==> config.mk <==
export PLATFORM = asap7
export DESIGN_NAME = butterfly_stage_sequencer
export DESIGN_NICKNAME = d
export VERILOG_FILES = /design/src/rtl/butterfly_stage_sequencer.sv
export SDC_FILE = /design/constraint.sdc
export NUM_CORES = 1
export LEC_CHECK = 0
export BUFFER_PORTS_ARGS = -buffer_cell BUFx2_ASAP7_75t_R
export CORE_ASPECT_RATIO = 0.75
export CORE_MARGIN = 0.5
export CORE_UTILIZATION = 59
export CORNER = BC
export DETAILED_ROUTE_END_ITERATION = 8
export HOLD_SLACK_MARGIN = 5.0
export MAX_ROUTING_LAYER = M5
export PLACE_DENSITY_LB_ADDON = 0.3
export SLEW_MARGIN = 15
export SYNTH_ARGS = -nofsm -noshare
export SYNTH_HDL_FRONTEND = slang
export SYNTH_SLANG_ARGS = --single-unit
export TNS_END_PERCENT = 5
==> constraint.sdc <==
# times in ps, capacitances in fF
create_clock -name clk -period 270 [get_ports clk]
set_input_delay 27 -clock clk [delete_from_list [all_inputs] [get_ports clk]]
set_output_delay 27 -clock clk [all_outputs]
set_load 2 [all_outputs]
==> src/rtl/butterfly_stage_sequencer.sv <==
// Loads one block, drives size/2 in-place radix-2 butterflies through an external unit, then streams the block out.
// Latency: size load + size/2 issue + butterfly latency + size drain; every stall holds its side of the handshake stable.
module butterfly_stage_sequencer #(
    parameter int n     = 32,
    parameter int d     = 16,
    parameter int size  = 8,
    parameter int stage = 0
) (
    input  logic                                          clk,
    input  logic                                          reset,
    input  logic                                          recv_val,
    output logic                                          recv_rdy,
    input  logic [n-1:0]                                  recv_r,
    input  logic [n-1:0]                                  recv_c,
    output logic                                          send_val,
    input  logic                                          send_rdy,
    output logic [n-1:0]                                  send_r,
    output logic [n-1:0]                                  send_c,
    output logic                                          bf_req_val,
    input  logic                                          bf_req_rdy,
    output logic [n-1:0]                                  bf_ar,
    output logic [n-1:0]                                  bf_ac,
    output logic [n-1:0]                                  bf_br,
    output logic [n-1:0]                                  bf_bc,
    output logic [n-1:0]                                  bf_wr,
    output logic [n-1:0]                                  bf_wc,
    input  logic                                          bf_resp_val,
    output logic                                          bf_resp_rdy,
    input  logic [n-1:0]                                  bf_cr,
    input  logic [n-1:0]                                  bf_cc,
    input  logic [n-1:0]                                  bf_dr,
    input  logic [n-1:0]                                  bf_dc,
    output logic [((size > 2) ? $clog2(size/2) : 1)-1:0] tw_idx,
    input  logic [n-1:0]                                  tw_r,
    input  logic [n-1:0]                                  tw_c
);

    localparam int AW    = $clog2(size);
    localparam int HALF  = size / 2;
    localparam int SPAN  = 1 << stage;
    localparam int TW_W  = (size > 2) ? $clog2(size/2) : 1;
    localparam int TW_SH = AW - 1 - stage;
    localparam logic [AW-1:0] POS_MASK = AW'(SPAN - 1);

    if (size < 2 || (size & (size - 1)) != 0 || stage < 0 || SPAN >= size || d < 0 || d > n)
    begin : g_bad_cfg
        $error("butterfly_stage_sequencer: illegal parameter combination");
    end

    typedef enum logic [1:0] {
        ST_LOAD    = 2'd0,
        ST_COMPUTE = 2'd1,
        ST_DRAIN   = 2'd2
    } state_t;

    state_t        state_q, state_d;
    logic [AW-1:0] ld_cnt_q, ld_cnt_d;
    logic [AW-1:0] dr_cnt_q, dr_cnt_d;
    logic [AW-1:0] k_q, k_d;
    logic [AW-1:0] j_q, j_d;

    logic [n-1:0] buf_r_q [size];
    logic [n-1:0] buf_c_q [size];

    logic [AW-1:0] req_lo, req_hi, rsp_lo, rsp_hi;
    logic          recv_fire, send_fire, req_fire, rsp_fire;

    // Lower operand of butterfly bfi: group base (two spans per group) plus position in group.
    function automatic logic [AW-1:0] pair_lo(input logic [AW-1:0] bfi);
        logic [AW-1:0] grp;
        grp = bfi >> stage;
        return (grp << (stage + 1)) | (bfi & POS_MASK);
    endfunction

    function automatic logic [TW_W-1:0] tw_of(input logic [AW-1:0] bfi);
        return TW_W'((bfi & POS_MASK) << TW_SH);
    endfunction

    assign req_lo = pair_lo(k_q);
    assign req_hi = req_lo + AW'(SPAN);
    assign rsp_lo = pair_lo(j_q);
    assign rsp_hi = rsp_lo + AW'(SPAN);

    assign recv_fire = recv_val & recv_rdy;
    assign send_fire = send_val & send_rdy;
    assign req_fire  = bf_req_val & bf_req_rdy;
    assign rsp_fire  = bf_resp_val & bf_resp_rdy;

    always_comb begin
        state_d     = state_q;
        ld_cnt_d    = ld_cnt_q;
        dr_cnt_d    = dr_cnt_q;
        k_d         = k_q;
        j_d         = j_q;
        recv_rdy    = 1'b0;
        send_val    = 1'b0;
        bf_req_val  = 1'b0;
        bf_resp_rdy = 1'b0;
        unique case (state_q)
            ST_LOAD: begin
                recv_rdy = 1'b1;
                if (recv_val) begin
                    if (ld_cnt_q == AW'(size - 1)) begin
                        ld_cnt_d = '0;
                        state_d  = ST_COMPUTE;
                    end else begin
                        ld_cnt_d = ld_cnt_q + AW'(1);
                    end
                end
            end
            ST_COMPUTE: begin
                bf_req_val  = (k_q < AW'(HALF));
                bf_resp_rdy = (j_q < AW'(HALF));
                if (bf_req_val && bf_req_rdy) begin
                    k_d = k_q + AW'(1);
                end
                // The last issue always precedes the last response, so clearing k here is safe.
                if (bf_resp_val && bf_resp_rdy) begin
                    if (j_q == AW'(HALF - 1)) begin
                        j_d     = '0;
                        k_d     = '0;
                        state_d = ST_DRAIN;
                    end else begin
                        j_d = j_q + AW'(1);
                    end
                end
            end
            ST_DRAIN: begin
                send_val = 1'b1;
                if (send_rdy) begin
                    if (dr_cnt_q == AW'(size - 1)) begin
                        dr_cnt_d = '0;
                        state_d  = ST_LOAD;
                    end else begin
                        dr_cnt_d = dr_cnt_q + AW'(1);
                    end
                end
            end
            default: begin
                state_d = ST_LOAD;
            end
        endcase
    end

    always_ff @(posedge clk) begin
        if (reset) begin
            state_q  <= ST_LOAD;
            ld_cnt_q <= '0;
            dr_cnt_q <= '0;
            k_q      <= '0;
            j_q      <= '0;
        end else begin
            state_q  <= state_d;
            ld_cnt_q <= ld_cnt_d;
            dr_cnt_q <= dr_cnt_d;
            k_q      <= k_d;
            j_q      <= j_d;
        end
    end

    // Load and response writes never coincide: bf_resp_rdy is low outside COMPUTE.
    always_ff @(posedge clk) begin
        if (recv_fire) begin
            buf_r_q[ld_cnt_q] <= recv_r;
            buf_c_q[ld_cnt_q] <= recv_c;
        end
        if (rsp_fire) begin
            buf_r_q[rsp_lo] <= bf_cr;
            buf_c_q[rsp_lo] <= bf_cc;
            buf_r_q[rsp_hi] <= bf_dr;
            buf_c_q[rsp_hi] <= bf_dc;
        end
    end

    assign bf_ar  = bf_req_val ? buf_r_q[req_lo] : '0;
    assign bf_ac  = bf_req_val ? buf_c_q[req_lo] : '0;
    assign bf_br  = bf_req_val ? buf_r_q[req_hi] : '0;
    assign bf_bc  = bf_req_val ? buf_c_q[req_hi] : '0;
    assign bf_wr  = bf_req_val ? tw_r : '0;
    assign bf_wc  = bf_req_val ? tw_c : '0;
    assign tw_idx = bf_req_val ? tw_of(k_q) : '0;

    assign send_r = send_val ? buf_r_q[dr_cnt_q] : '0;
    assign send_c = send_val ? buf_c_q[dr_cnt_q] : '0;

    logic unused_fires;
    assign unused_fires = send_fire ^ req_fire;

endmodule

==> asap7_excerpts/config.mk <==
# Excerpt of asap7/config.mk
# A value set with ?= is a default, which the design's own settings replace.
export DONT_USE_CELLS          = *x1p*_ASAP7* *xp*_ASAP7*
export DONT_USE_CELLS          += SDF* ICG*
export IO_PLACER_H             ?= M4
export IO_PLACER_V             ?= M5
export MIN_ROUTING_LAYER       ?= M2
export MIN_CLK_ROUTING_LAYER   ?= M4
export MAX_ROUTING_LAYER       ?= M7
==> asap7_excerpts/tech.lef <==
# Excerpt of asap7/lef/asap7_tech_1x_201209.lef
LAYER M2
  TYPE ROUTING ;
  DIRECTION HORIZONTAL ;
  WIDTH 0.018 ;
  PITCH 0.045 0.036 ;
END M2
LAYER M3
  TYPE ROUTING ;
  DIRECTION VERTICAL ;
  PITCH 0.036 ;
  WIDTH 0.018 ;
END M3
LAYER M4
  TYPE ROUTING ;
  DIRECTION HORIZONTAL ;
  PITCH 0.048 ;
  WIDTH 0.024 ;
END M4
LAYER M5
  TYPE ROUTING ;
  DIRECTION VERTICAL ;
  PITCH 0.048 ;
  WIDTH 0.024 ;
END M5
LAYER M6
  TYPE ROUTING ;
  DIRECTION HORIZONTAL ;
  PITCH 0.064 ;
  WIDTH 0.032 ;
END M6
LAYER M7
  TYPE ROUTING ;
  DIRECTION VERTICAL ;
  PITCH 0.064 ;
  WIDTH 0.032 ;
  TYPE ROUTING ;
  DIRECTION VERTICAL ;
END M7
# Excerpt of asap7/lef/asap7sc7p5t_28_R_1x_220121a.lef
SITE asap7sc7p5t
  CLASS CORE ;
  SIZE 0.054 BY 0.270 ;
END asap7sc7p5t
==> asap7_excerpts/setRC.tcl <==
# Excerpt of asap7/setRC.tcl
# kohm/um and fF/um, for estimates until the routed wires are extracted.
set_layer_rc -layer M2 -resistance 4.62311E-02 -capacitance 1.84542E-01
set_layer_rc -layer M3 -resistance 3.63251E-02 -capacitance 1.53955E-01
set_layer_rc -layer M4 -resistance 2.03083E-02 -capacitance 1.89434E-01
set_layer_rc -layer M5 -resistance 1.93005E-02 -capacitance 1.71593E-01
set_layer_rc -layer M6 -resistance 1.18619E-02 -capacitance 1.76146E-01
set_layer_rc -layer M7 -resistance 1.25311E-02 -capacitance 1.47030E-01
set_wire_rc -signal -resistance 3.23151E-02 -capacitance 1.73323E-01
set_wire_rc -clock -resistance 5.13971E-02 -capacitance 1.44549E-01
==> asap7_excerpts/cells.lib <==
/* Parts of the Liberty data used for synthesis and timing (excerpt, values as in the source).
   Cells: for some kinds of gate, the type with the most total area after synthesis (run 1). It also
   covers part of the worst setup path after layout (run 1). Some of that path's arcs have their
   delay table, with only the index points near the path's slews and loads. Where several tables fit
   an arc's edges, the slowest sets its delay; tables that set no delay on this path are left out.
   Further tables are examples, with their first few index points only. All files have the units and
   conditions of the first. Everything else is left out. */
/* asap7/lib/NLDM/asap7sc7p5t_AO_RVT_FF_nldm_211120.lib.gz */
library (asap7sc7p5t_AO_RVT_FF_nldm_211120) {
  delay_model : table_lookup;
  capacitive_load_unit (1,ff);
  leakage_power_unit : "1pW";
  time_unit : "1ps";
  voltage_unit : "1V";
  input_threshold_pct_fall : 50;
  input_threshold_pct_rise : 50;
  nom_temperature : 0;
  nom_voltage : 0.77;
  output_threshold_pct_fall : 50;
  output_threshold_pct_rise : 50;
  slew_lower_threshold_pct_fall : 10;
  slew_lower_threshold_pct_rise : 10;
  slew_upper_threshold_pct_fall : 90;
  slew_upper_threshold_pct_rise : 90;
  operating_conditions (PVT_0P77V_0C) {
    process : 1;
    temperature : 0;
    voltage : 0.77;
  }
  cell (AO21x1_ASAP7_75t_R) {
    area : 0.08748;
    leakage_power () {
      value : 82.0151;
    }
    pin (Y) {
      direction : output;
      function : "(A1 * A2) + (B)";
      max_capacitance : 46.08;
    }
    pin (A1) {
      direction : input;
      capacitance : 0.620008;
      rise_capacitance : 0.620008;
      fall_capacitance : 0.611597;
    }
    pin (A2) {
      direction : input;
      capacitance : 0.634173;
      rise_capacitance : 0.634173;
      fall_capacitance : 0.634001;
    }
    pin (B) {
      direction : input;
      capacitance : 0.634463;
      rise_capacitance : 0.626818;
      fall_capacitance : 0.634463;
    }
  }
}
/* asap7/lib/NLDM/asap7sc7p5t_INVBUF_RVT_FF_nldm_220122.lib.gz */
library (asap7sc7p5t_INVBUF_RVT_FF_nldm_211120) {
  lu_table_template (delay_template_7x7_x1) {
    variable_1 : input_net_transition;
    variable_2 : total_output_net_capacitance;
  }
  cell (BUFx2_ASAP7_75t_R) {
    area : 0.0729;
    pin (Y) {
      direction : output;
      function : "A";
      max_capacitance : 92.16;
      timing () {
        related_pin : "A";
        timing_sense : positive_unate;
        timing_type : combinational;
        cell_rise (delay_template_7x7_x1) {
          index_1 ("5, 10");
          index_2 ("1.44, 2.88");
          values ( \
            "12.833, 15.1458", \
            "14.375, 16.6819" \
          );
        }
      }
    }
    pin (A) {
      direction : input;
      capacitance : 0.577042;
      rise_capacitance : 0.577042;
      fall_capacitance : 0.576706;
    }
  }
}
/* asap7/lib/NLDM/asap7sc7p5t_OA_RVT_FF_nldm_211120.lib.gz */
library (asap7sc7p5t_OA_RVT_FF_nldm_211120) {
  lu_table_template (delay_template_7x7_x1) {
    variable_1 : input_net_transition;
    variable_2 : total_output_net_capacitance;
  }
  power_lut_template (power_template_7x7_x1) {
    variable_1 : input_transition_time;
    variable_2 : total_output_net_capacitance;
  }
  cell (OA211x2_ASAP7_75t_R) {
    area : 0.11664;
    leakage_power () {
      value : 109.87;
    }
    pin (Y) {
      direction : output;
      function : "(A1 * B * C) + (A2 * B * C)";
      max_capacitance : 92.16;
      timing () {
        related_pin : "B";
        timing_sense : positive_unate;
        timing_type : combinational;
        when : "(A1 * !A2 * C)";
        cell_rise (delay_template_7x7_x1) {
          index_1 ("10, 20, 40");
          index_2 ("1.44, 2.88");
          values ( \
            "21.0047, 23.8775", \
            "23.1398, 26.0131", \
            "26.4805, 29.3783" \
          );
        }
      }
      internal_power () {
        related_pin : "C";
        when : "(!A1 * A2 * B)";
        rise_power (power_template_7x7_x1) {
          index_1 ("5, 10");
          index_2 ("1.44, 2.88");
          values ( \
            "0.241871, 0.248194", \
            "0.239628, 0.245737" \
          );
        }
      }
    }
    pin (A1) {
      direction : input;
      capacitance : 0.541166;
      rise_capacitance : 0.536639;
      fall_capacitance : 0.541166;
    }
    pin (A2) {
      direction : input;
      capacitance : 0.570419;
      rise_capacitance : 0.570067;
      fall_capacitance : 0.570419;
    }
    pin (B) {
      direction : input;
      capacitance : 0.437017;
      rise_capacitance : 0.437017;
      fall_capacitance : 0.430291;
    }
    pin (C) {
      direction : input;
      capacitance : 0.447261;
      rise_capacitance : 0.447261;
      fall_capacitance : 0.439142;
    }
  }
  cell (OA21x2_ASAP7_75t_R) {
    area : 0.10206;
    pin (Y) {
      direction : output;
      function : "(A1 * B) + (A2 * B)";
      max_capacitance : 92.16;
      timing () {
        related_pin : "A1";
        timing_sense : positive_unate;
        timing_type : combinational;
        cell_rise (delay_template_7x7_x1) {
          index_1 ("10, 20");
          index_2 ("1.44, 2.88");
          values ( \
            "17.2546, 19.8084", \
            "20.0816, 22.6091" \
          );
        }
      }
    }
    pin (A1) {
      direction : input;
      capacitance : 0.618357;
      rise_capacitance : 0.61012;
      fall_capacitance : 0.618357;
    }
    pin (A2) {
      direction : input;
      capacitance : 0.64849;
      rise_capacitance : 0.64849;
      fall_capacitance : 0.648421;
    }
    pin (B) {
      direction : input;
      capacitance : 0.636321;
      rise_capacitance : 0.636321;
      fall_capacitance : 0.629252;
    }
  }
}
/* asap7/lib/NLDM/asap7sc7p5t_SIMPLE_RVT_FF_nldm_211120.lib.gz */
library (asap7sc7p5t_SIMPLE_RVT_FF_nldm_250407) {
  lu_table_template (delay_template_7x7) {
    variable_1 : input_net_transition;
    variable_2 : total_output_net_capacitance;
  }
  cell (NAND2x1_ASAP7_75t_R) {
    area : 0.08748;
    cell_leakage_power : 73.0228;
    leakage_power () {
      value : 73.0228;
    }
    pin (Y) {
      direction : output;
      function : "(!A) + (!B)";
      max_capacitance : 46.08;
      timing () {
        related_pin : "A";
        timing_sense : negative_unate;
        timing_type : combinational;
        cell_rise (delay_template_7x7) {
          index_1 ("160, 320");
          index_2 ("0.72, 1.44, 2.88");
          values ( \
            "31.9254, 37.2873, 46.4897", \
            "47.13, 54.009, 65.6682" \
          );
        }
      }
    }
    pin (A) {
      direction : input;
      capacitance : 1.07898;
      rise_capacitance : 1.07898;
      fall_capacitance : 1.04531;
    }
    pin (B) {
      direction : input;
      capacitance : 1.08055;
      rise_capacitance : 1.07894;
      fall_capacitance : 1.08055;
    }
  }
}
/* asap7/lib/NLDM/asap7sc7p5t_SEQ_RVT_FF_nldm_220123.lib */
library (asap7sc7p5t_SEQ_RVT_FF_nldm_220123) {
  lu_table_template (delay_template_7x7) {
    variable_1 : input_net_transition;
    variable_2 : total_output_net_capacitance;
  }
  power_lut_template (passive_power_template_7x1) {
    variable_1 : input_transition_time;
  }
  cell (DFFHQNx1_ASAP7_75t_R) {
    area : 0.2916;
    leakage_power () {
      value : 150.698;
    }
    pin (QN) {
      direction : output;
      function : "IQN";
      max_capacitance : 46.08;
    }
    pin (CLK) {
      direction : input;
      capacitance : 0.52201;
      rise_capacitance : 0.517449;
      fall_capacitance : 0.52201;
      internal_power () {
        when : "(!D * !QN)";
        fall_power (passive_power_template_7x1) {
          index_1 ("5, 10");
          values ( \
            "0.729938, 0.724046" \
          );
        }
      }
    }
    pin (D) {
      direction : input;
      capacitance : 0.62135;
      rise_capacitance : 0.62135;
      fall_capacitance : 0.619256;
    }
    ff (IQN,IQNN) {
      clocked_on : "CLK";
      next_state : "!D";
    }
  }
  cell (DFFHQNx3_ASAP7_75t_R) {
    area : 0.32076;
    pin (QN) {
      direction : output;
      function : "IQN";
      max_capacitance : 92.16;
      timing () {
        related_pin : "CLK";
        timing_sense : non_unate;
        timing_type : rising_edge;
        cell_fall (delay_template_7x7) {
          index_1 ("5, 10, 20, 40");
          index_2 ("5.76, 11.52");
          values ( \
            "54.5272, 62.8761", \
            "56.0784, 64.429", \
            "58.8273, 67.1793", \
            "62.7642, 71.1176" \
          );
        }
      }
    }
    pin (CLK) {
      direction : input;
      capacitance : 0.522174;
      rise_capacitance : 0.518012;
      fall_capacitance : 0.522174;
    }
    pin (D) {
      direction : input;
      capacitance : 0.621641;
      rise_capacitance : 0.621641;
      fall_capacitance : 0.619516;
    }
    ff (IQN,IQNN) {
      clocked_on : "CLK";
      next_state : "!D";
    }
  }
}
== Word level (Yosys, flattened, before mapping) ==
Memory sizes are Yosys's and may differ from the RTL's. A register that Yosys moved wholly into a read port is not among the register bits.
Cells that the tools add are included.
W data, S select, Z words.
Storage, ports and cells
  register bits: 14
  RAM bits: 512
  input port bits: 262
  output and inout port bits: 262
  word-level logic and storage cells: 80
  memories: 2
Operators by class
  add/subtract/negate cells: 6
  $lt $le $gt $ge: 2
  equality and inequality tests: 11
  muxes and demuxes: 43
  bitwise logic cells: 2
  reductions and logical operators: 9
Memories
  buf_c_q: words 8, width 32, read ports 3, clocked after Yosys merged registers in 2, wr ports 2, RTL line 63  | logic [n-1:0] buf_c_q [size];
  buf_r_q: words 8, width 32, read ports 3, clocked after Yosys merged registers in 2, wr ports 2, RTL line 62  | logic [n-1:0] buf_r_q [size];
Operators by type and width (number)
  $mux W32: 10
  $reduce_or A32 Y1: 2
  $mux W3: 16
  $add A3 B1 Y3 const B: 6
  $mux W2: 6
  $ne A2 B2 Y1 const B: 6
  $mux W1: 10
  $eq A3 B3 Y1 const B: 2
  $lt A3 B3 Y1 const B: 2
  $pmux W2 S3: 1
  $reduce_and A2 Y1: 3
  $reduce_and A6 Y1: 1
  $eq A3 B2 Y1 const B: 1
  $and A1 B1 Y1: 2
  $eq A2 B1 Y1 const B: 1
  $eq A2 B2 Y1 const B: 1
  $logic_and A1 B1 Y1: 2
  $logic_not A2 Y1: 1

== Longest topological paths before layout ==
Gate-level depths: netlist (run 1).
  depth in word-level cells: 7
  gate-level depth with buffers: 10
  mapped depth without buffers: 5

== Worst setup path after synthesis (run 1) ==
No wires, ideal clock.
  path kind: reg2out
  from: register state_q[0]
  to: output bf_ac[0]
  arrival: 199.5 ps
  required time: 243.0 ps
  slack: 43.5 ps
  stages on the path, launching flop included: 9
  buffers on the path: 5
  cells stage by stage: DFFHQNx1 -> BUFx3 -> INVx2 -> BUFx3 -> BUFx2 -> AND3x1 -> BUFx2 -> BUFx2 -> OA21x2
Between the ends
  word-level cells in the longest chain between the ends: 3
Ends and longest elaborated chain
  start: declaration: RTL line 56  | state_t state_q, state_d;
  start signal: assignment: RTL line 153  | state_q <= state_d;
  $eq A2 B1 Y1: RTL line 99  | unique case (state_q)
  $mux W1: RTL line 99
  $mux W32: RTL line 176  | assign bf_ac = bf_req_val ? buf_c_q[req_lo] : '0;
  end: declaration: RTL line 22  | output logic [n-1:0] bf_ac,
Every way passes these cells.

== Worst setup path in the final report (run 1) ==
  from: register k_q[1]
  to: output bf_br[6]
Between the ends
  word-level cells in the longest chain between the ends: 3
  elaborated cells between the ends (all ways): 5
  those cells by class: 1 x add/sub; 1 x order compare; 2 x mux; 1 x memory
Ends and longest elaborated chain
  start: declaration: RTL line 59  | logic [AW-1:0] k_q, k_d;
  start signal: assignment: RTL line 156  | k_q <= k_d;
  $add A3 B1 Y3 / $lt A3 B3 Y1 (equally long branches): RTL line 80, 112
  $mem_v2 Z8 W32 / $mux W1 (equally long branches)
  $mux W32 (*): RTL line 177  | assign bf_br = bf_req_val ? buf_r_q[req_hi] : '0;
  end: declaration: RTL line 23  | output logic [n-1:0] bf_br,
Mark *: on every way between the ends. The rest lies on a longest branch, timed or not.

== Use of the excerpt's cells after synthesis (run 1) ==
Instances and area
  DFFHQNx1: number 531, area 154.840 um^2
  OA211x2: number 721, area 84.097 um^2
  NAND2x1: number 687, area 60.099 um^2
  OA21x2: number 390, area 39.803 um^2
  AO21x1: number 402, area 35.167 um^2
  BUFx2: number 394, area 28.723 um^2
  types not in the excerpt (26): number 1164, area 89.244 um^2
  total: number 4289, area 491.973 um^2

== Worst setup path after layout (run 1), arc by arc ==
Loads are pin plus wire capacitance. Wire resistance can move a delay away from a plain table lookup.
Start of the path
  path kind: reg2out
  launch clock arrival: 78.1 ps
Arcs
  DFFHQNx3: timing arc CLK -> QN, edge in and out rise -> fall, wire delay to the input 0.0 ps, input transition 14.3 ps, fanout 4, output load 6.99 fF, arc delay 58.9 ps
  BUFx24: timing arc A -> Y, edge in and out fall -> fall, wire delay to the input 0.4 ps, input transition 30.3 ps, fanout 84, output load 86.09 fF, arc delay 28.6 ps
  NAND2x1: timing arc A -> Y, edge in and out fall -> rise, wire delay to the input 52.4 ps, input transition 164.7 ps, fanout 1, output load 0.65 fF, arc delay 31.8 ps
  OA211x2: timing arc B -> Y, edge in and out rise -> rise, wire delay to the input 0.1 ps, input transition 31.7 ps, fanout 1, output load 0.74 fF, arc delay 23.7 ps
  OA21x2: timing arc A1 -> Y, edge in and out rise -> rise, wire delay to the input 0.1 ps, input transition 11.9 ps, fanout 1, output load 1.23 fF, arc delay 17.4 ps
  BUFx2: timing arc A -> Y, edge in and out rise -> rise, wire delay to the input 0.2 ps, input transition 8.7 ps, fanout 1, output load 2.29 fF, arc delay 15.2 ps
At the end point
  arrival: 307.1 ps
  required time: 243.0 ps
  slack: -64.1 ps

==> impl_metrics.tcl, run 1 <==
set metrics [dict create \
    run_status "finished, violations left" \
    failed_checks "setup timing" \
    worstMarginPinSlew_ps 169 \
    synth_simple_gate_area_frac 0.222 \
    grt_util_all_layers 0.278 \
    seq_area_um2 155 \
    htree_levels 1 \
    grt_max_degree 129 \
    worstPathMaxFanout 84 \
    ant_nets 0 \
    clk_latency_ps 81 \
    ys_ff_latch 531 \
    drt_iter0_drc 1389 \
    wirelength_um 16700 \
    avgSynthCellArea_um2 0.115 \
    wl_per_cell_um 3.07 \
    synthesis.area_um2 492 \
    start_kind "flop" \
    dieArea_um2 893 \
    pin_count 524 \
    maxSlewHeadroom 0.472 \
    end_kind "output pin" \
    nNetsFinal 5445 \
    finalCritPeriodShare 1.24 \
    synth_cells 4289 \
    fmax_mhz 2990 \
    clock_skew_ps 10.8 \
    row_count 92 \
    dp_hpwl_um 10200 \
    clock-sinks 531 \
    finalMaxSlewViolations 0 \
    synth_compound_area_frac 0.354 \
    path_clk_slew_ps 20 \
    core_region_area_um2 826 \
    synth_xor_xnor_area_share 0.00130 \
    finalPower_w 0.0102 \
    cts_tree "done" \
    drive_gt1_frac 0.522 \
    arrival_ps 307 \
    fillers 4131 \
    required_ps 243 \
    use_m2 0.499 \
    yosysSeqAreaShare 0.315 \
    wl_m2_um 5020 \
    synth-adder-area-share 0 \
    vias 47300 \
    use_m3 0.419 \
    fin_crit_ps 334 \
    grt_pass1_wl_um 23800 \
    ys.warnings.count 1 \
    die_x_um 34.3 \
    timing.hold.ws_ps 7.12 \
    rsz0062_at_grt "true" \
    finalHoldViolCount 0 \
    cts_buffers 27 \
    final_core_util 0.717 \
    p_leak_nw 437 \
    gp_congestion 0.697 \
    drc 0 \
    max-vdd-ir-drop_uv 7650 \
    cts_root_buf "BUFx8" \
    vias_per_cell 8.71 \
    grt_busiest_layer "M2" \
    die_height_um 26.0 \
    synth_cell_types 32 \
    num_antenna_cells 0 \
    setup_viol 234 \
    cts_buffer_depth 3 \
    hold_class "in2reg" \
    synth_comb_area_leader "compound AO/OA/AOI/OAI gates" \
    syn_to_final_growth_pct 20.3 \
    cap_viol_max_count 0 \
    criticalPathCategory "reg2out" \
    grt.overflow.total 0 \
    portBuffers 521 \
    p_per_area_nw_per_um2 17200 \
    grt_pass1_vias 40700 \
    multi_input_area_um2 285 \
    m4WireLength_um 3430 \
    m4_usage 0.0784 \
    drt_pass1_iterations 6 \
    initial_core_util 0.595 \
    finalWorstSetupSlack_ps -64.1 \
    m3_length_um 7520 \
]
-- what timing repair did --
item                                    CTS  global route
endpoints found under the setup margin  259           285
gates cloned                             18             8
gates resized for setup                 158            43
hold buffers                            566             1
endpoints found under the hold margin   521             1
pin swaps                                26            40
setup buffers                            15             5
-- path summary, 6_finish.rpt --
path / start / endpoint / slack [ps] / cells past startpoint
worst min-delay path: bf_cr[14] / buf_r_q[3][14] / 7 / 5
worst max register to register: state_q[0] / buf_r_q[5][31] / -6 / 8
worst min register to register: buf_r_q[7][20] / buf_r_q[7][20] / 36 / 1
worst max-delay path: k_q[1] / bf_br[6] / -64 / 5
-- metal layers --
layer / share of wire / up-vias
M1: - / 16600
M2: 0.30 / 24300
M3: 0.45 / 5614
M4: 0.21 / 826
M5: 0.044 / 0
M6: 0 / 0
M7: 0 / -
-- kinds of logic after synthesis --
group,after synthesis
simple gates,1225
xor+xnor,4
other cells,1
buf+inv,904
compound gates,1624
flops,531
-- stage by stage --
| stage | std cells | worst slack [ps] | TNS, ps | cell area (um2) |
|---|---|---|---|---|
| finish | 5435 | -64.1 | -6131 | 592 |
| global route | 5435 | -79.0 | -7385 | 592 |
| CTS | 5421 | -42.0 | -4359 | 588 |
| detailed placement | 4772 | 7.23 | 0 | 524 |
| global placement | 4772 | 11.2 | 0 | 524 |
| floorplan | 4290 | 43.5 | 0 | 492 |
-- cell usage after synthesis --
cell | number | area share
OR2x2 | 131 | 0.023
AO211x2 | 2 | 0.00095
BUFx4f | 6 | 0.0014
AND2x2 | 76 | 0.014
OAI21x1 | 3 | 0.00071
AND2x4 | 2 | 0.00059
OA21x2 | 390 | 0.081
NAND2x1 | 687 | 0.12
AO21x2 | 2 | 0.00041
OR4x1 | 44 | 0.0091
BUFx3 | 36 | 0.0064
NOR2x1 | 9 | 0.0016
NAND2x2 | 1 | 0.00030
XNOR2x2 | 4 | 0.0013
OR3x1 | 136 | 0.024
AND4x1 | 66 | 0.014
TIELOx1 | 1 | 0.000089
OAI22x1 | 48 | 0.014
AOI211x1 | 1 | 0.00036
INVx2 | 3 | 0.00036
OA211x2 | 721 | 0.17
AO31x2 | 3 | 0.0014
AOI22x1 | 1 | 0.00030
AO32x1 | 1 | 0.00024
DFFHQNx1 | 531 | 0.31
AOI21x1 | 50 | 0.012
INVx1 | 462 | 0.041
BUFx6f | 3 | 0.00089
AND3x1 | 71 | 0.013
OR5x1 | 2 | 0.00047
AO21x1 | 402 | 0.071
BUFx2 | 394 | 0.058
-- state kept, by name, indices dropped and copies added, names as in the netlist, named ones only --
name / cells
k_q: 3
state_q: 2
dr_cnt_q: 3
j_q: 3
buf_r_q: 256
buf_c_q: 256
ld_cnt_q: 3
-- worst max-delay path, stage by stage (launching register included) --
cell      delay (ps)
DFFHQNx3          59
BUFx24            29
NAND2x1           32
OA211x2           24
OA21x2            17
BUFx2             15
-- cell type report --
cell class	instances	area share
clock inverters	10	0.00207
multi-input cells	2854	0.481
flip-flops and latches	531	0.262
clock buffers	40	0.0193
well taps	231	0.0114
inverters	465	0.0346
tie cells	2	0.000148
repair buffers	1302	0.190
-- power by group --
group	internal [W]	leakage (nW)	switching [W]	total [W]
Combinational	0.00188	346	0.00120	0.00308
Sequential	0.00408	79.4	0.000628	0.00471
Clock	0.00123	12.2	0.00114	0.00237
Total	0.00720	437	0.00297	0.0102
-- cell usage in the layout (no fill, tap or decap), types with 33 or more instances in the layout --
cell type,Yosys,final
BUFx2,394,1064
OA211x2,721,721
NAND2x1,687,679
DFFHQNx1,531,524
INVx1,462,459
AO21x1,402,400
OA21x2,390,390
OR3x1,136,134
OR2x2,131,131
BUFx3,36,112
AND2x2,76,74
AND3x1,71,70
AND4x1,66,65
BUFx6f,3,61
AOI21x1,50,50
OAI22x1,48,48
OR4x1,44,42
BUFx12f,0,33
(Power assumes the default switching activity.)
==> inputs of run 2 (changes only) <==
--- a/config.mk
+++ b/config.mk
@@ -10,6 +10,7 @@
 export CORE_MARGIN = 0.5
 export CORE_UTILIZATION = 59
 export CORNER = BC
+export CTS_BUF_LIST = BUFx16f_ASAP7_75t_R
 export DETAILED_ROUTE_END_ITERATION = 8
 export HOLD_SLACK_MARGIN = 5.0
 export MAX_ROUTING_LAYER = M5
==> impl_metrics.tcl, run 2 (synthesis gave the netlist of run 1 again) <==
set metrics [dict create \
    run_status "finished, violations left" \
    failed_checks "setup timing" \
    drc 0 \
    gp_congestion 0.697 \
    p_sw_w 0.00294 \
    vias 46100 \
    vias_per_cell 8.88 \
    end_kind "output pin" \
    initial_core_util 0.595 \
    nNetsFinal 5203 \
    num_antenna_cells 0 \
    m3_length_um 7360 \
    syn_to_final_growth_pct 16.5 \
    cts_buffer_depth 3 \
    cp_cell_sequence "BUFx24 > NAND2x1 > OA211x2 > OA21x2 > BUFx2" \
    stdcell_count 5193 \
    cp_top_family "flip-flops" \
    grt_pass1_wl_um 23200 \
    crit_buf_inv 2 \
    core_region_area_um2 826 \
    finalInstanceArea_um2 573 \
    finalCritPeriodShare 1.15 \
    crit_path_top_delay_cell "DFFHQNx3" \
    final_core_util 0.694 \
    row_count 92 \
    grt_pass1_vias 39200 \
    clk_latency_ps 67 \
    finalWorstSetupSlack_ps -40.7 \
    drt_iter0_drc 1367 \
    seq_power_share 0.475 \
    finalHoldViolCount 0 \
    wirelength_um 16200 \
    finalMaxSlewViolations 0 \
    place_inst 4772 \
    setup_viol 191 \
    worstPathMaxFanout 84 \
    fin_crit_ps 311 \
    die_x_um 34.3 \
    path_clk_slew_ps 18 \
    drive_gt1_frac 0.498 \
    p_leak_nw 425 \
    wl_per_cell_um 3.12 \
    max_stage_delay_ps 58 \
    die_height_um 26.0 \
    grt.overflow.total 0 \
    dpl-instance-area_um2 524 \
    cts_buffers 27 \
    criticalPathCategory "reg2out" \
    grt_max_degree 129 \
    fillers 4324 \
    cts_tree "done" \
    required_ps 243 \
    pwr-share-comb 0.299 \
    clock_skew_ps 8.76 \
    timing.hold.ws_ps 8.83 \
    drt_pass1_iterations 5 \
    maxSlewHeadroom 0.521 \
    fmax_mhz 3220 \
    arrival_ps 284 \
    portBuffers 521 \
    switching_share 0.296 \
    worstMarginPinSlew_ps 153 \
    clockPowerShare 0.226 \
    top_layer "M5" \
    wl_m2_um 5060 \
    m4WireLength_um 3200 \
    grt_util_all_layers 0.271 \
    htree_levels 1 \
    ant_nets 0 \
    dp_hpwl_um 10200 \
    power.internal_w 0.00698 \
    start_kind "flop" \
    final_cell_mix "BUFx2, OA211x2, NAND2x1, DFFHQNx1, INVx1" \
    dieArea_um2 893 \
    top_regs "buf_c_q x256, buf_r_q x256" \
    p_per_area_nw_per_um2 17300 \
    pin_count 524 \
    finalPower_w 0.00991 \
    cap_viol_max_count 0 \
    hold_class "in2reg" \
    final_common_cell "BUFx2" \
    clock-sinks 531 \
    max-vdd-ir-drop_uv 8590 \
    rsz0062_at_grt "true" \
    cts_root_buf "BUFx16f" \
]
## run 2: cell count changes in the layout (fill, tap and decap cells not counted), moves of 6 or more
cell / delta
BUFx3: -6
INVx2: +7
BUFx2: -242
BUFx6f: +6
## run 2: through the flow
step | TNS (ps) | setup WS [ps]
CTS | -2430 | -25.9
global route | -4296 | -51.3
global placement | 0 | 11.2
finish | -3034 | -40.7
detailed placement | 0 | 7.23
floorplan | 0 | 43.5
## run 2: power groups by stage
stage | registers [W] | logic (W) | clock network [W]
floorplan | 0.00473 | 0.00249 | 0
global placement | 0.00479 | 0.00277 | 0
detailed placement | 0.00480 | 0.00280 | 0
CTS | 0.00470 | 0.00292 | 0.00221
global route | 0.00474 | 0.00308 | 0.00229
finish | 0.00471 | 0.00297 | 0.00224
## run 2: worst register-to-register path, stage delays in order (launching register included)
cell      delay, ps
DFFHQNx2         46
BUFx3            18
BUFx3            17
NAND2x1          15
OR3x1            23
BUFx3            30
OAI21x1          13
BUFx3            32
OA211x2          60
AO21x1           16
## run 2: path summary, 6_finish.rpt
kind         slack (ps)           start        endpoint  cells past startpoint
max                 -41          k_q[1]        bf_br[5]                      5
min                   9        bf_dc[0]   buf_c_q[5][0]                      4
max reg2reg          -4      state_q[0]  buf_r_q[1][31]                      9
min reg2reg          36  buf_c_q[7][15]  buf_c_q[7][15]                      1
## run 2: final cells by class
class	count	area, um2	area share
Multi-Input combinational cell	2854	285	0.496
Sequential cell	531	155	0.270
Timing Repair Buffer	1060	94.6	0.165
Inverter	465	20.5	0.0358
Clock buffer	31	9.94	0.0174
Tap cell	231	6.74	0.0118
Clock inverter	19	1.72	0.00300
Tie cell	2	0.0875	0.000153
## run 2: what timing repair did
item                                    CTS  global route
setup buffers                            10             5
endpoints found under the setup margin  258           243
pin swaps                                32            27
hold buffers                            315             0
resized for setup                       151            31
cloned                                   34             7
endpoints found under the hold margin   280             0
## run 2: routing by layer
layer,GRT usage,up-vias
M1,-,16100
M2,0.504,23900
M3,0.411,5290
M4,0.0634,778
M5,0.0385,0
M6,-,0
M7,-,-
==> inputs of run 3 (changes only) <==
==> constraint.sdc (replaced) <==
# times in ps, capacitances in fF
create_clock -name clk -period 270 [get_ports clk]
set_input_delay 40.5 -clock clk [delete_from_list [all_inputs] [get_ports clk]]
set_output_delay 40.5 -clock clk [all_outputs]
set_load 0.5 [all_outputs]
==> impl_metrics.tcl, run 3 (synthesis gave the netlist of run 1 again) <==
set metrics [dict create \
    run_status "finished, violations left" \
    failed_checks "setup timing" \
    cap_viol_max_count 0 \
    start_kind "flop" \
    finalWorstSetupSlack_ps -45.6 \
    final_cell_mix "OA211x2, NAND2x1, BUFx2, DFFHQNx1, INVx1" \
    path_clk_slew_ps 17 \
    portBuffers 521 \
    setup_viol 225 \
    arrival_ps 275 \
    ant_nets 0 \
    regToRegStartpoint "state_q[1]" \
    grt.overflow.total 0 \
    rsz0062_at_grt "true" \
    fmax_mhz 3170 \
    fillers 4510 \
    dp_hpwl_um 10400 \
    clock_skew_ps 7.51 \
    die_x_um 34.3 \
    clk_latency_ps 66 \
    num_antenna_cells 0 \
    dieArea_um2 893 \
    syn_to_final_growth_pct 13.7 \
    cts_buffer_depth 3 \
    p_per_area_nw_per_um2 17500 \
    pin_count 524 \
    cts_root_buf "BUFx16f" \
    die_height_um 26.0 \
    final_common_cell "OA211x2" \
    finalHoldViolCount 0 \
    required_ps 230 \
    initial_core_util 0.595 \
    cts_buffers 27 \
    grt_pass1_wl_um 23000 \
    drt_iter0_drc 1235 \
    worstPathMaxFanout 25 \
    drt_pass1_iterations 6 \
    final_core_util 0.677 \
    top_regs "buf_c_q x256, buf_r_q x256" \
    max-vdd-ir-drop_uv 7430 \
    setup_tns_ps -4239 \
    maxSlewHeadroom 0.537 \
    cts_tree "done" \
    end_kind "output pin" \
    hold_class "in2reg" \
    finalPower_w 0.00981 \
    finalCritPeriodShare 1.17 \
    grt_util_all_layers 0.270 \
    worstMarginPinSlew_ps 148 \
    grt_max_degree 129 \
    htree_levels 1 \
    crit_path_top_delay_cell "DFFHQNx2" \
    cp_cell_sequence "BUFx24 > BUFx3 > BUFx12f > OA211x2 > OR3x1 > AND3x1 > BUFx2" \
    core_region_area_um2 826 \
    wl_per_cell_um 3.25 \
    drive_gt1_frac 0.480 \
    max_stage_delay_ps 56 \
    wirelength_um 16300 \
    vias_per_cell 9.01 \
    stdcell_count 5015 \
    crit_buf_inv 4 \
    finalMaxSlewViolations 0 \
    fin_crit_ps 316 \
    row_count 92 \
    vias 45200 \
    nNetsFinal 5026 \
    hold_path.startpoint "bf_dc[1]" \
    gp_congestion 0.673 \
    drc 0 \
    clock-sinks 531 \
    criticalPathCategory "reg2out" \
    place_inst 4786 \
    grt_pass1_vias 37900 \
    cp_top_family "buffers and inverters" \
    p_leak_nw 415 \
]
[run 3: cell count changes in the layout (fill, tap and decap cells not counted), sizes merged]
cell and change:
AND3 -1, INV +2, BUF -178, CKINVDC -1
[run 3: final timing paths]
check             slack (ps)       endpoint  cells after the start
setup / recovery         -46      send_r[3]                      7
hold reg to reg           36  buf_r_q[7][8]                      1
hold / removal             9  buf_c_q[7][1]                      3
setup reg to reg         -11  buf_r_q[4][1]                      8
[run 3: cell type report]
type | count | area, um2 | area share
clock buffer | 30 | 9.62 | 0.0172
clock inverter | 19 | 1.46 | 0.00261
inverter | 465 | 20.5 | 0.0367
multi-input combinational | 2853 | 285 | 0.509
sequential | 531 | 155 | 0.277
tap | 231 | 6.74 | 0.0120
tie | 2 | 0.0875 | 0.000156
timing repair buffer | 883 | 81.4 | 0.145
timing repair inverter | 1 | 0.0583 | 0.000104
[run 3: what timing repair did]
| action | in CTS | in global routing |
|---|---|---|
| hold endpoints to repair | 139 | 1 |
| gates resized for setup | 132 | 48 |
| hold buffers | 132 | 1 |
| pin swaps | 38 | 25 |
| setup buffers | 18 | 7 |
| gates cloned | 13 | 8 |
| endpoints found under the setup margin | 258 | 317 |
[run 3: routing by layer]
layer	vias to the layer above	GRT usage	wire, um	share of wire
M5	0	0.0367	562	0.034
M7	-	-	0	0
M2	23600	0.497	5050	0.31
M1	15800	-	-	-
M6	0	-	0	0
M3	5071	0.401	7310	0.45
M4	745	0.0793	3370	0.21
[run 3: worst min-delay path, delay by kind of cell]
| kind | cells | cell delay (ps) |
|---|---|---|
| buffers and inverters | 2 | 27 |
| AO/OA/AOI/OAI | 1 | 16 |
[run 3: report_power, final]
group / internal (W) / switching, W
clock: 0.00106 / 0.00114
sequential: 0.00409 / 0.000627
combinational: 0.00176 / 0.00114
[run 3: stage by stage]
| step | hold WS (ps) | cell area, um2 | setup slack, ps |
|---|---|---|---|
| floorplan | 35.2 | 492 | 32.6 |
| global placement | 35.8 | 525 | 13.5 |
| detailed placement | 36.2 | 525 | 12.4 |
| CTS | 5.03 | 555 | -35.9 |
| global route | 6.00 | 559 | -49.3 |
| finish | 8.83 | 559 | -45.6 |
